==> src/rtl/seq_alu.sv <==
// Clocked, handshaked ALU with iterative shift-add multiply and restoring divide.
// Optional SEQ_ALU_HI_RESULT_EN adds f_hi (high product / remainder).
module seq_alu #(
  parameter int WIDTH = 4
) (
  input  logic             clk,
  input  logic             rst,
  input  logic             in_valid,
  output logic             in_ready,
  input  logic [2:0]       oc,
  input  logic [WIDTH-1:0] a,
  input  logic [WIDTH-1:0] b,
  output logic             out_valid,
  input  logic             out_ready,
  output logic [WIDTH-1:0] f,
  output logic             flag_z,
  output logic             flag_c,
  output logic             flag_v,
  output logic             flag_dz
`ifdef SEQ_ALU_HI_RESULT_EN
  ,
  output logic [WIDTH-1:0] f_hi
`endif
);

  localparam int CW = $clog2(WIDTH + 1);

  localparam logic [1:0] IDLE = 2'd0;
  localparam logic [1:0] BUSY = 2'd1;
  localparam logic [1:0] DONE = 2'd2;

  localparam logic [2:0] OP_ADD = 3'b000;
  localparam logic [2:0] OP_SUB = 3'b001;
  localparam logic [2:0] OP_MUL = 3'b010;
  localparam logic [2:0] OP_DIV = 3'b011;
  localparam logic [2:0] OP_NOT = 3'b100;
  localparam logic [2:0] OP_XOR = 3'b101;
  localparam logic [2:0] OP_OR  = 3'b110;
  localparam logic [2:0] OP_AND = 3'b111;

  logic [1:0]         state_q, state_d;
  logic [CW-1:0]      cnt_q, cnt_d;
  logic               div_q, div_d;
  logic [WIDTH-1:0]   m_q, m_d;
  logic [2*WIDTH-1:0] acc_q, acc_d;
  logic [WIDTH-1:0]   f_q, f_d;
  logic               z_q, z_d;
  logic               c_q, c_d;
  logic               v_q, v_d;
  logic               dz_q, dz_d;
  logic               res_load;

  logic [WIDTH:0]     add_sum;
  logic [WIDTH:0]     mul_sum;
  logic [WIDTH:0]     rem_sh;
  logic [WIDTH:0]     trial;
  logic [2*WIDTH-1:0] mul_next;
  logic [2*WIDTH-1:0] div_next;
  logic [2*WIDTH-1:0] iter_next;

  // acc holds {high, low}: mul = {partial product, remaining multiplier},
  // div = {partial remainder, dividend bits shifting into quotient bits}.
  always_comb begin
    add_sum   = {1'b0, a} + {1'b0, b};
    mul_sum   = {1'b0, acc_q[2*WIDTH-1:WIDTH]} + {1'b0, m_q};
    mul_next  = acc_q[0] ? {mul_sum, acc_q[WIDTH-1:1]} : {1'b0, acc_q[2*WIDTH-1:1]};
    rem_sh    = acc_q[2*WIDTH-1:WIDTH-1];
    trial     = rem_sh - {1'b0, m_q};
    div_next  = trial[WIDTH] ? {rem_sh[WIDTH-1:0], acc_q[WIDTH-2:0], 1'b0}
                             : {trial[WIDTH-1:0], acc_q[WIDTH-2:0], 1'b1};
    iter_next = div_q ? div_next : mul_next;
  end

  always_comb begin
    state_d  = state_q;
    cnt_d    = cnt_q;
    div_d    = div_q;
    m_d      = m_q;
    acc_d    = acc_q;
    f_d      = f_q;
    z_d      = z_q;
    c_d      = c_q;
    v_d      = v_q;
    dz_d     = dz_q;
    res_load = 1'b0;
    case (state_q)
      IDLE: begin
        if (in_valid) begin
          c_d      = 1'b0;
          v_d      = 1'b0;
          dz_d     = 1'b0;
          res_load = 1'b1;
          state_d  = DONE;
          case (oc)
            OP_ADD: begin
              f_d = add_sum[WIDTH-1:0];
              c_d = add_sum[WIDTH];
            end
            OP_SUB: begin
              f_d = a - b;
              c_d = (a < b);
            end
            OP_MUL: begin
              res_load = 1'b0;
              state_d  = BUSY;
              div_d    = 1'b0;
              m_d      = a;
              acc_d    = {{WIDTH{1'b0}}, b};
              cnt_d    = CW'(WIDTH);
            end
            OP_DIV: begin
              if (b == '0) begin
                f_d  = '1;
                dz_d = 1'b1;
              end else begin
                res_load = 1'b0;
                state_d  = BUSY;
                div_d    = 1'b1;
                m_d      = b;
                acc_d    = {{WIDTH{1'b0}}, a};
                cnt_d    = CW'(WIDTH);
              end
            end
            OP_NOT:  f_d = ~a;
            OP_XOR:  f_d = a ^ b;
            OP_OR:   f_d = a | b;
            default: f_d = a & b;
          endcase
          if (res_load) begin
            z_d = (f_d == '0);
          end else begin
            // Flags of the previous result stay until the iteration completes.
            c_d  = c_q;
            v_d  = v_q;
            dz_d = dz_q;
          end
        end
      end
      BUSY: begin
        acc_d = iter_next;
        cnt_d = cnt_q - CW'(1);
        if (cnt_q == CW'(1)) begin
          state_d  = DONE;
          res_load = 1'b1;
          f_d      = iter_next[WIDTH-1:0];
          z_d      = (iter_next[WIDTH-1:0] == '0);
          c_d      = 1'b0;
          v_d      = ~div_q & (iter_next[2*WIDTH-1:WIDTH] != '0);
          dz_d     = 1'b0;
        end
      end
      DONE: begin
        if (out_ready) begin
          state_d = IDLE;
        end
      end
      default: state_d = IDLE;
    endcase
  end

  always_ff @(posedge clk) begin
    if (rst) begin
      state_q <= IDLE;
      cnt_q   <= '0;
      div_q   <= 1'b0;
      m_q     <= '0;
      acc_q   <= '0;
      f_q     <= '0;
      z_q     <= 1'b0;
      c_q     <= 1'b0;
      v_q     <= 1'b0;
      dz_q    <= 1'b0;
    end else begin
      state_q <= state_d;
      cnt_q   <= cnt_d;
      div_q   <= div_d;
      m_q     <= m_d;
      acc_q   <= acc_d;
      f_q     <= f_d;
      z_q     <= z_d;
      c_q     <= c_d;
      v_q     <= v_d;
      dz_q    <= dz_d;
    end
  end

`ifdef SEQ_ALU_HI_RESULT_EN
  logic [WIDTH-1:0] hi_q, hi_d;

  // High half of acc is the product top on mul and the remainder on div.
  always_comb begin
    hi_d = hi_q;
    if (res_load) begin
      if (state_q == BUSY) begin
        hi_d = iter_next[2*WIDTH-1:WIDTH];
      end else if (oc == OP_DIV) begin
        hi_d = a;
      end else begin
        hi_d = '0;
      end
    end
  end

  always_ff @(posedge clk) begin
    if (rst) begin
      hi_q <= '0;
    end else begin
      hi_q <= hi_d;
    end
  end

  assign f_hi = hi_q;
`endif

  assign in_ready  = (state_q == IDLE);
  assign out_valid = (state_q == DONE);
  assign f         = f_q;
  assign flag_z    = z_q;
  assign flag_c    = c_q;
  assign flag_v    = v_q;
  assign flag_dz   = dz_q;

endmodule

==> config.mk <==
export PLATFORM = asap7
export DESIGN_NAME = seq_alu
export DESIGN_NICKNAME = d
export VERILOG_FILES = /design/src/rtl/seq_alu.sv
export SDC_FILE = /design/constraint.sdc
export NUM_CORES = 1
export LEC_CHECK = 0
export BUFFER_PORTS_ARGS = -buffer_cell BUFx2_ASAP7_75t_R
export CAP_MARGIN = 20
export CORE_ASPECT_RATIO = 0.9
export CORE_UTILIZATION = 25
export CORNER = BC
export DETAILED_ROUTE_END_ITERATION = 8
export GPL_TIMING_DRIVEN = 0
export PLACE_DENSITY = 0.38
export SETUP_SLACK_MARGIN = 10.0
export SLEW_MARGIN = 25
export SYNTH_ARGS = -nofsm -noshare
export SYNTH_HDL_FRONTEND = slang
export SYNTH_SLANG_ARGS = --single-unit
==> constraint.sdc <==
# times in ps, capacitances in fF
create_clock -name clk -period 398 [get_ports clk]
set_input_delay 0 -clock clk [delete_from_list [all_inputs] [get_ports clk]]
set_output_delay 0 -clock clk [all_outputs]
set_load 10 [all_outputs]
==> results of run 1 <==
==> path summary, 6_finish.rpt <==
check,start,endpoint,slack [ps],cells after the start
setup reg to reg,m_q[0],flag_v,99,11
hold reg to reg,f[3],f[3],42,1
setup / recovery,m_q[0],flag_v,99,11
hold / removal,rst,f[2],2,5
==> power groups by stage <==
stage | Combinational, mW | Sequential (mW) | Clock [mW]
2_1_floorplan | 0.0942 | 0.115 | 0
3_3_place_gp | 0.113 | 0.116 | 0
3_5_place_dp | 0.112 | 0.116 | 0
4_1_cts | 0.115 | 0.112 | 0.0579
5_1_grt | 0.120 | 0.112 | 0.0602
6_report | 0.114 | 0.112 | 0.0564
==> per-layer routing <==
metal  track usage  part of all wire
M3           0.101              0.44
M6               0                 0
M7               0                 0
M5         0.00859             0.012
M4         0.00915             0.047
M2           0.147              0.50
==> state kept, by name, summed over array words and instances, names as in the netlist <==
name / count
acc_q: 8
flag_v: 1
div_q: 1
cnt_q: 3
flag_dz: 1
f: 4
flag_z: 1
m_q: 4
state_q: 2
flag_c: 1
==> critical path: cells and delay by family (launching register included) <==
family	cells	cell delay [ps]
adder cells (fa/ha/maj)	2	65
flip-flops	1	49
AO/OA/AOI/OAI	2	38
AND/OR/NAND/NOR	5	94
XOR/XNOR	1	29
buffers and inverters	1	16
==> area by class of cell <==
cell class	instances	area [um^2]
Fill cell	669	93.4
Multi-Input combinational cell	221	23.6
Sequential cell	26	7.58
Timing Repair Buffer	32	2.33
Tap cell	80	2.33
Inverter	42	1.85
Buffer	19	1.50
Clock buffer	4	0.423
==> cell families (layout without fill, tap and decap cells) <==
logic type | Yosys count | after routing | share of synthesized area
buffers and inverters | 61 | 97 | 0.0972
XOR/XNOR | 4 | 4 | 0.0186
AND/OR/NAND/NOR | 109 | 109 | 0.292
AO/OA/AOI/OAI | 97 | 97 | 0.309
adder cells (fa/ha/maj) | 11 | 11 | 0.0630
flip-flops | 26 | 26 | 0.220
==> placed cells by master, fill, tap and decap left out, types with 2 or more instances in the layout <==
cell type,instances
AND2x2,21
AND3x1,12
AND5x1,4
AO21x1,34
AO221x1,2
AO32x1,5
AOI211x1,3
AOI21x1,10
AOI22x1,2
BUFx2,47
BUFx3,3
BUFx4,3
DFFHQNx1,26
FAx1,10
INVx1,41
NAND2x1,18
NAND3x1,3
NOR2x1,19
OA211x2,15
OA21x2,14
OAI21x1,6
OR2x2,7
OR3x1,14
OR4x1,6
OR5x1,3
XNOR2x2,3
==> repair_timing <==
action | CTS | global route
hold buffers | 10 | 0
endpoints found under the hold margin | 11 | 0
gates resized for setup | 0 | 0
==> metrics.txt, run 1 <==
Yosys warning total=1; clk slew on worst S/H paths=between 20 and 25 ps; CTS max path bufs=2; synthesized flop and latch total=26; clk sinks=26; routed via count=2830; post-synth top area cell=DFFHQNx1; cell count after synthesis=308; post-route setup slack=99.0 ps; # diodes=0; # rows=40; M4 wire length=about 40 um; Max IR drop VDD=about 1.6 mV; top-count cell post-synth=INVx1; Routed Antenna Nets=0; pin count of the biggest net entering global routing=15; Final Wtd Congestion=between 0.5 and 0.6; drt drc=0; dpl cells=between 400 and 500; initial DRC count=74; die span in y=around 13 um; DRT Wirelength=846 um; share of layout cells above drive strength 1=0.355; DP HPWL=between 600 and 700 um; RSZ-0062 raised after global routing=no; Commonest cells post-synth=INVx1, AO21x1, DFFHQNx1, AND2x2, NOR2x1; TritonCTS clock tree=built; Synth top area share=0.220; GRT Total Usage=0.0547; core region area=133 um^2; Congestion Overflow GR=0; H-tree depth=1; CP Capture Type=flip-flop; worst-skew pair later-pin latency=a little over 40 ps; vias in the first global route=roughly 2600; drt via density=roughly 6.7; top cells by area, synth=DFFHQNx1, AO21x1, FAx1; clk_skew=roughly 2.7 ps; area grow syn2layout=14.8%; most used cell, CP=FAx1; I/O Buffers=22; crit-path cells=INVx1, AND2x2, FAx1, FAx1, XOR2x2, OR4x1, OA33x2, AND5x1, NAND3x1, OR3x1, AO21x1; share of the yosys chip area belonging to registers=0.220; Hold Path Class=in2reg; final setup violation count=0; DRT Pass-1 Iters=4; setup TNS=0 ps; Die W=between 10 and 15 um; FFs w/ async S/R, synth=0; Combinational Power Share=0.404; switching share of power=0.360; Pwr Total=roughly 0.28 mW; postcts setup bufs=0; LEAKAGE=about 26 nW; Routed M2 length=421 um; Avg Cell Area, Syn=0.112 um^2; Clock Root Buffer=BUFx4; Primary FF master, synth=DFFHQNx1; Worst Tran Pin Value=roughly 65 ps; crit start category=flip-flop; Final Cell Area=39.6 um^2; wire per inst=approximately 2 um; fin nets=370; critical path's largest stage delay=49 ps; WHS=2.18 ps; clock share of power=0.200; Area after DPL=a little under 40 um^2; Fmax=3340 MHz; Final Util=0.298; Initial Util=0.259; Setup CP Type=reg2reg; CP required=about 430 ps; Num CTS Buffers=3; post-layout min period=around 300 ps; Worst EP arrival=334 ps; Pint=around 0.18 mW; post-route insts no fill=approximately 420; MaxCap Viol Count=0; Netlist Area Pre-Place=between 30 and 40 um^2; Seq pwr share=0.396; Hold Vio Cnt, Final=0; fin crit share=0.751; Psw=0.102 mW; max-slew violations=0; num ports=25; syn nets=between 300 and 400; first-pass GRT wire length=~1.4 mm; Relative slew margins=0.797; Netlist cell types=37; outcome=finished clean; Place WS=93.1 ps; pwr/cell area=~7100 nW/um^2; M3 wire len=between 300 and 400 um; die area=roughly 190 um^2; CP max-delay cell=DFFHQNx1; Crit Path Max Fanout=4
Note: power is estimated with default switching activity, not from simulation.
==> run 2, diff against run 1 <==
Clock period 398 ps to 310 ps, I/O delays scaled along.
==> metrics.txt, run 2 (same netlist as run 1, synthesis figures left out) <==
critical path's largest stage delay=around 53 ps; final setup violation count=0; setup TNS=0 ps; Reg with most FFs=acc_q; Routed M2 length=~420 um; pwr/cell area=slightly above 9000 nW/um^2; Worst Tran Pin Value=65.0 ps; worst-skew pair later-pin latency=between 40 and 50 ps; clk_skew=about 2.8 ps; Max IR drop VDD=between 2 and 2.5 mV; register area=7.58 um^2; Routed Antenna Nets=0; share of layout cells above drive strength 1=0.360; pin count of the biggest net entering global routing=15; area grow syn2layout=15.5%; most frequent cells in the layout=BUFx2, INVx1, AO21x1, DFFHQNx1, AND2x2; Final Util=0.300; fin nets=373; DRT Pass-1 Iters=3; Crit Path Max Fanout=6; clk slew on worst S/H paths=approximately 22 ps; Final Wtd Congestion=roughly 0.55; num ports=25; drt via density=around 6.6; drt drc=0; crit-path cells=AND2x2, FAx1, FAx1, XOR2x2, OR4x1, OA33x2, AND5x1, NAND3x1, OR3x1, AO21x1; WHS=~2.2 ps; Num CTS Buffers=3; area of the multi-input gates=around 24 um^2; H-tree depth=1; M4 wire length=40 um; clk sinks=26; Top delay family on crit path=simple AND/OR/NAND/NOR gates; # rows=40; Hold Path Class=in2reg; Clock Root Buffer=BUFx4; fillers=~670; CP Launch Point=acc_q[3]; CP required=between 300 and 400 ps; core region area=133 um^2; I/O Buffers=22; TritonCTS clock tree=built; most common cell after layout, fill and taps aside=BUFx2; Initial Util=0.259; fin crit share=0.914; die span in y=roughly 13 um; LEAKAGE=between 20 and 30 nW; first-pass GRT wire length=1.37 mm; MaxCap Viol Count=0; hold wc startpoint=rst; DP HPWL=roughly 680 um; initial DRC count=85; post-route insts no fill=approximately 430; post-layout min period=around 280 ps; crit start category=flip-flop; wire per inst=2.00 um; WP buf/inv=0; Hold Vio Cnt, Final=0; M3 wire len=around 380 um; most used cell, CP=FAx1; vias in the first global route=between 2000 and 3000; worst r2r src=acc_q[3]; max-slew violations=0; Congestion Overflow GR=0; # diodes=0; GRT Total Usage=0.0547; max reg flops=8; CP Capture Type=flip-flop; routed via count=between 2000 and 3000; CP max-delay cell=DFFHQNx1; Setup CP Type=reg2reg; Fmax=~3500 MHz; top routing layer in use=M5; Die W=14.4 um; CTS max path bufs=2; RSZ-0062 raised after global routing=no; DRT Wirelength=about 850 um; die area=between 150 and 200 um^2; Worst EP arrival=319 ps; dpl cells=410; outcome=finished clean; Relative slew margins=0.797
-- run 2: routing by layer --
metal  GRT usage  up-vias
M6             0        0
M7             0        -
M4       0.00915       10
M3         0.101      102
M1             -     1129
M5       0.00859        0
M2         0.147     1588
-- run 2: worst paths after layout --
| kind | slack (ps) | end | cells past startpoint |
|---|---|---|---|
| worst max-delay path | 27 | flag_v | 10 |
| worst min-delay path | 2 | f[2] | 5 |
| worst max register to register | 27 | flag_v | 10 |
| worst min register to register | 42 | f[3] | 1 |
-- run 2: final cells by class --
type                    count  share of cell area
inverters                  42              0.0465
flip-flops and latches     26               0.190
well taps                  80              0.0585
repair buffers             35              0.0651
clock buffers               4              0.0106
plain buffers              19              0.0377
multi-input cells         221               0.591
-- run 2: repair_timing --
item | 4_1_cts | 5_1_grt
setup buffers | 0 | 3
hold buffers | 10 | 0
gates resized for setup | 0 | 0
endpoints found under the hold margin | 11 | 0
pin swaps | 1 | 2
endpoints found under the setup margin | 1 | 2
-- run 2: worst reg2reg max path, delay by kind of cell (launching register included) --
family | cells | stage delay, ps
simple gates | 5 | 99
xor+xnor | 1 | 28
fa+ha+maj | 2 | 60
flops | 1 | 53
compound gates | 2 | 39
-- run 2: per-stage QoR --
stage / area [um^2] / power, mW / worst slack (ps)
final: 39.8 / 0.365 / 26.5
after global placement: 38.4 / 0.294 / 3.72
after global routing: 39.8 / 0.378 / 15.3
after floorplan: 34.5 / 0.269 / 22.3
after detailed placement: 38.4 / 0.293 / 5.10
after CTS: 39.6 / 0.365 / 11.8
-- run 2: power breakdown --
part / switching (mW) / internal (mW)
Sequential: 0.00719 / 0.136
Combinational: 0.0827 / 0.0660
Clock: 0.0416 / 0.0313
==> run 3, diff against run 2 <==
Settings changed: ABC_AREA set to 1, SLEW_MARGIN 25 to not set.
==> metrics.txt, run 3 <==
outcome=finished clean; Netlist Area Pre-Place=35.6 um^2; worst-skew pair later-pin latency=between 40 and 50 ps; share of layout cells above drive strength 1=0.320; routed via count=between 2000 and 3000; Place WS=59.7 ps; die area=between 150 and 200 um^2; DP HPWL=between 600 and 700 um; share of the yosys chip area belonging to registers=0.213; initial DRC count=33; RSZ-0062 raised after global routing=no; cell count after synthesis=323; Routed M2 length=385 um; fin crit share=0.819; # diodes=0; most common cell after layout, fill and taps aside=INVx1; Avg Cell Area, Syn=around 0.11 um^2; Worst EP arrival=around 280 ps; area grow syn2layout=13.8%; clk sinks=26; Psw=between 0.15 and 0.2 mW; Setup CP Type=reg2reg; Combinational Power Share=0.445; Reg with most FFs=acc_q; fillers=691; Die W=around 15 um; Commonest cells post-synth=INVx1, NOR2x1, AO21x1, NAND2x1, DFFHQNx1; CP required=about 340 ps; Netlist cell types=33; Num CTS Buffers=3; wire per inst=1.89 um; syn nets=between 300 and 400; DRT Pass-1 Iters=3; H-tree depth=1; post-synth top area cell=DFFHQNx1; Hold Path Class=in2reg; top cells by area, synth=DFFHQNx1, NOR2x1, AO21x1; Pint=approximately 0.24 mW; top-count cell post-synth=INVx1; die span in y=13.3 um; final setup violation count=0; Relative slew margins=0.812; pwr/cell area=9750 nW/um^2; crit start category=flip-flop; clock share of power=0.185; fin nets=382; clk_skew=approximately 2.9 ps; drt via density=roughly 6.1; max reg flops=8; CP Capture Type=flip-flop; Fmax=3940 MHz; first-pass GRT wire length=1.29 mm; Crit Path Max Fanout=4; synthesized flop and latch total=26; Routed Antenna Nets=0; Seq pwr share=0.370; Synth top area share=0.213; vias in the first global route=~2500; Clock Root Buffer=BUFx4; Final Wtd Congestion=between 0.5 and 0.6; M4 wire length=47 um; clk slew on worst S/H paths=between 20 and 25 ps; CTS max path bufs=2; I/O Buffers=20; LEAKAGE=around 25 nW; most frequent cells in the layout=INVx1, BUFx2, NOR2x1, AO21x1, NAND2x1; Worst Tran Pin Value=about 60 ps; MaxCap Viol Count=0; Max IR drop VDD=~3.1 mV; num ports=25; DRT Wirelength=slightly above 800 um; FFs w/ async S/R, synth=0; drt drc=0; Congestion Overflow GR=0; Yosys warning total=1; setup TNS=0 ps; switching share of power=0.394; Hold Vio Cnt, Final=0; # rows=41; M3 wire len=376 um; Initial Util=0.257; Primary FF master, synth=DFFHQNx1; GRT Total Usage=0.0529; core region area=around 140 um^2; post-route setup slack=56.2 ps; post-layout min period=between 200 and 300 ps; max-slew violations=0; pin count of the biggest net entering global routing=15; TritonCTS clock tree=built
run 3: cell families (layout without fill, tap and decap cells):
group	Yosys count	count (layout)	synth area share
buffers and inverters	70	103	0.109
AO/OA/AOI/OAI	99	99	0.298
AND/OR/NAND/NOR	111	111	0.292
XOR/XNOR	7	7	0.0315
adder cells (fa/ha/maj)	10	10	0.0573
flip-flops	26	26	0.213
run 3: metrics by stage:
stage / hold WS, ps / util / power [mW] / instance area [um^2] / cells
detailed placement: 32.2 / 0.284 / 0.326 / 39.5 / 425
CTS: 0.0494 / 0.292 / 0.399 / 40.5 / 438
finish: 0.0641 / 0.292 / 0.395 / 40.5 / 438
global route: 0.552 / 0.292 / 0.410 / 40.5 / 438
floorplan: 13.3 / - / 0.299 / 35.6 / 323
global placement: 32.4 / 0.284 / 0.327 / 39.5 / 425
run 3: cell type report:
| cell class | count | area [um^2] | share of cell area |
|---|---|---|---|
| Multi-Input combinational cell | 227 | 24.1 | 0.596 |
| Sequential cell | 26 | 7.58 | 0.187 |
| Inverter | 55 | 2.58 | 0.0637 |
| Tap cell | 82 | 2.39 | 0.0590 |
| Timing Repair Buffer | 29 | 2.11 | 0.0522 |
| Buffer | 15 | 1.30 | 0.0320 |
| Clock buffer | 4 | 0.423 | 0.0104 |
run 3: worst max-delay path: stages (launching register included):
cell and delay, ps:
DFFHQNx1 42, INVx1 21, NOR2x1 15, FAx1 28, INVx1 13, AOI21x1 16
OAI21x1 17, XOR2x2 32, AO21x1 23, OR2x2 21, AOI221x1 11
run 3: per-layer routing:
metal / GRT usage / vias to the layer above / part of all wire
M1: - / 1087 / -
M2: 0.130 / 1451 / 0.47
M3: 0.100 / 100 / 0.45
M4: 0.0182 / 17 / 0.057
M5: 0.00934 / 0 / 0.022
M6: 0 / 0 / 0
M7: 0 / - / 0
run 3: final timing paths:
check	slack (ps)	cells after the start	start	endpoint
setup reg to reg	56	10	acc_q[3]	acc_q[0]
setup / recovery	56	10	acc_q[3]	acc_q[0]
hold / removal	0.06	3	a[0]	m_q[0]
hold reg to reg	46	2	m_q[1]	m_q[1]
run 3: what timing repair did:
item,CTS,global route
hold buffers,9,0
endpoints found under the hold margin,10,0
gates resized for setup,0,0
setup buffers,0,0
run 3: power groups by stage:
stage / clock [mW] / combinational (mW) / sequential (mW)
after floorplan: 0 / 0.148 / 0.151
final: 0.0730 / 0.176 / 0.146
after detailed placement: 0 / 0.175 / 0.152
after global routing: 0.0783 / 0.185 / 0.147
after CTS: 0.0754 / 0.178 / 0.146
after global placement: 0 / 0.175 / 0.152
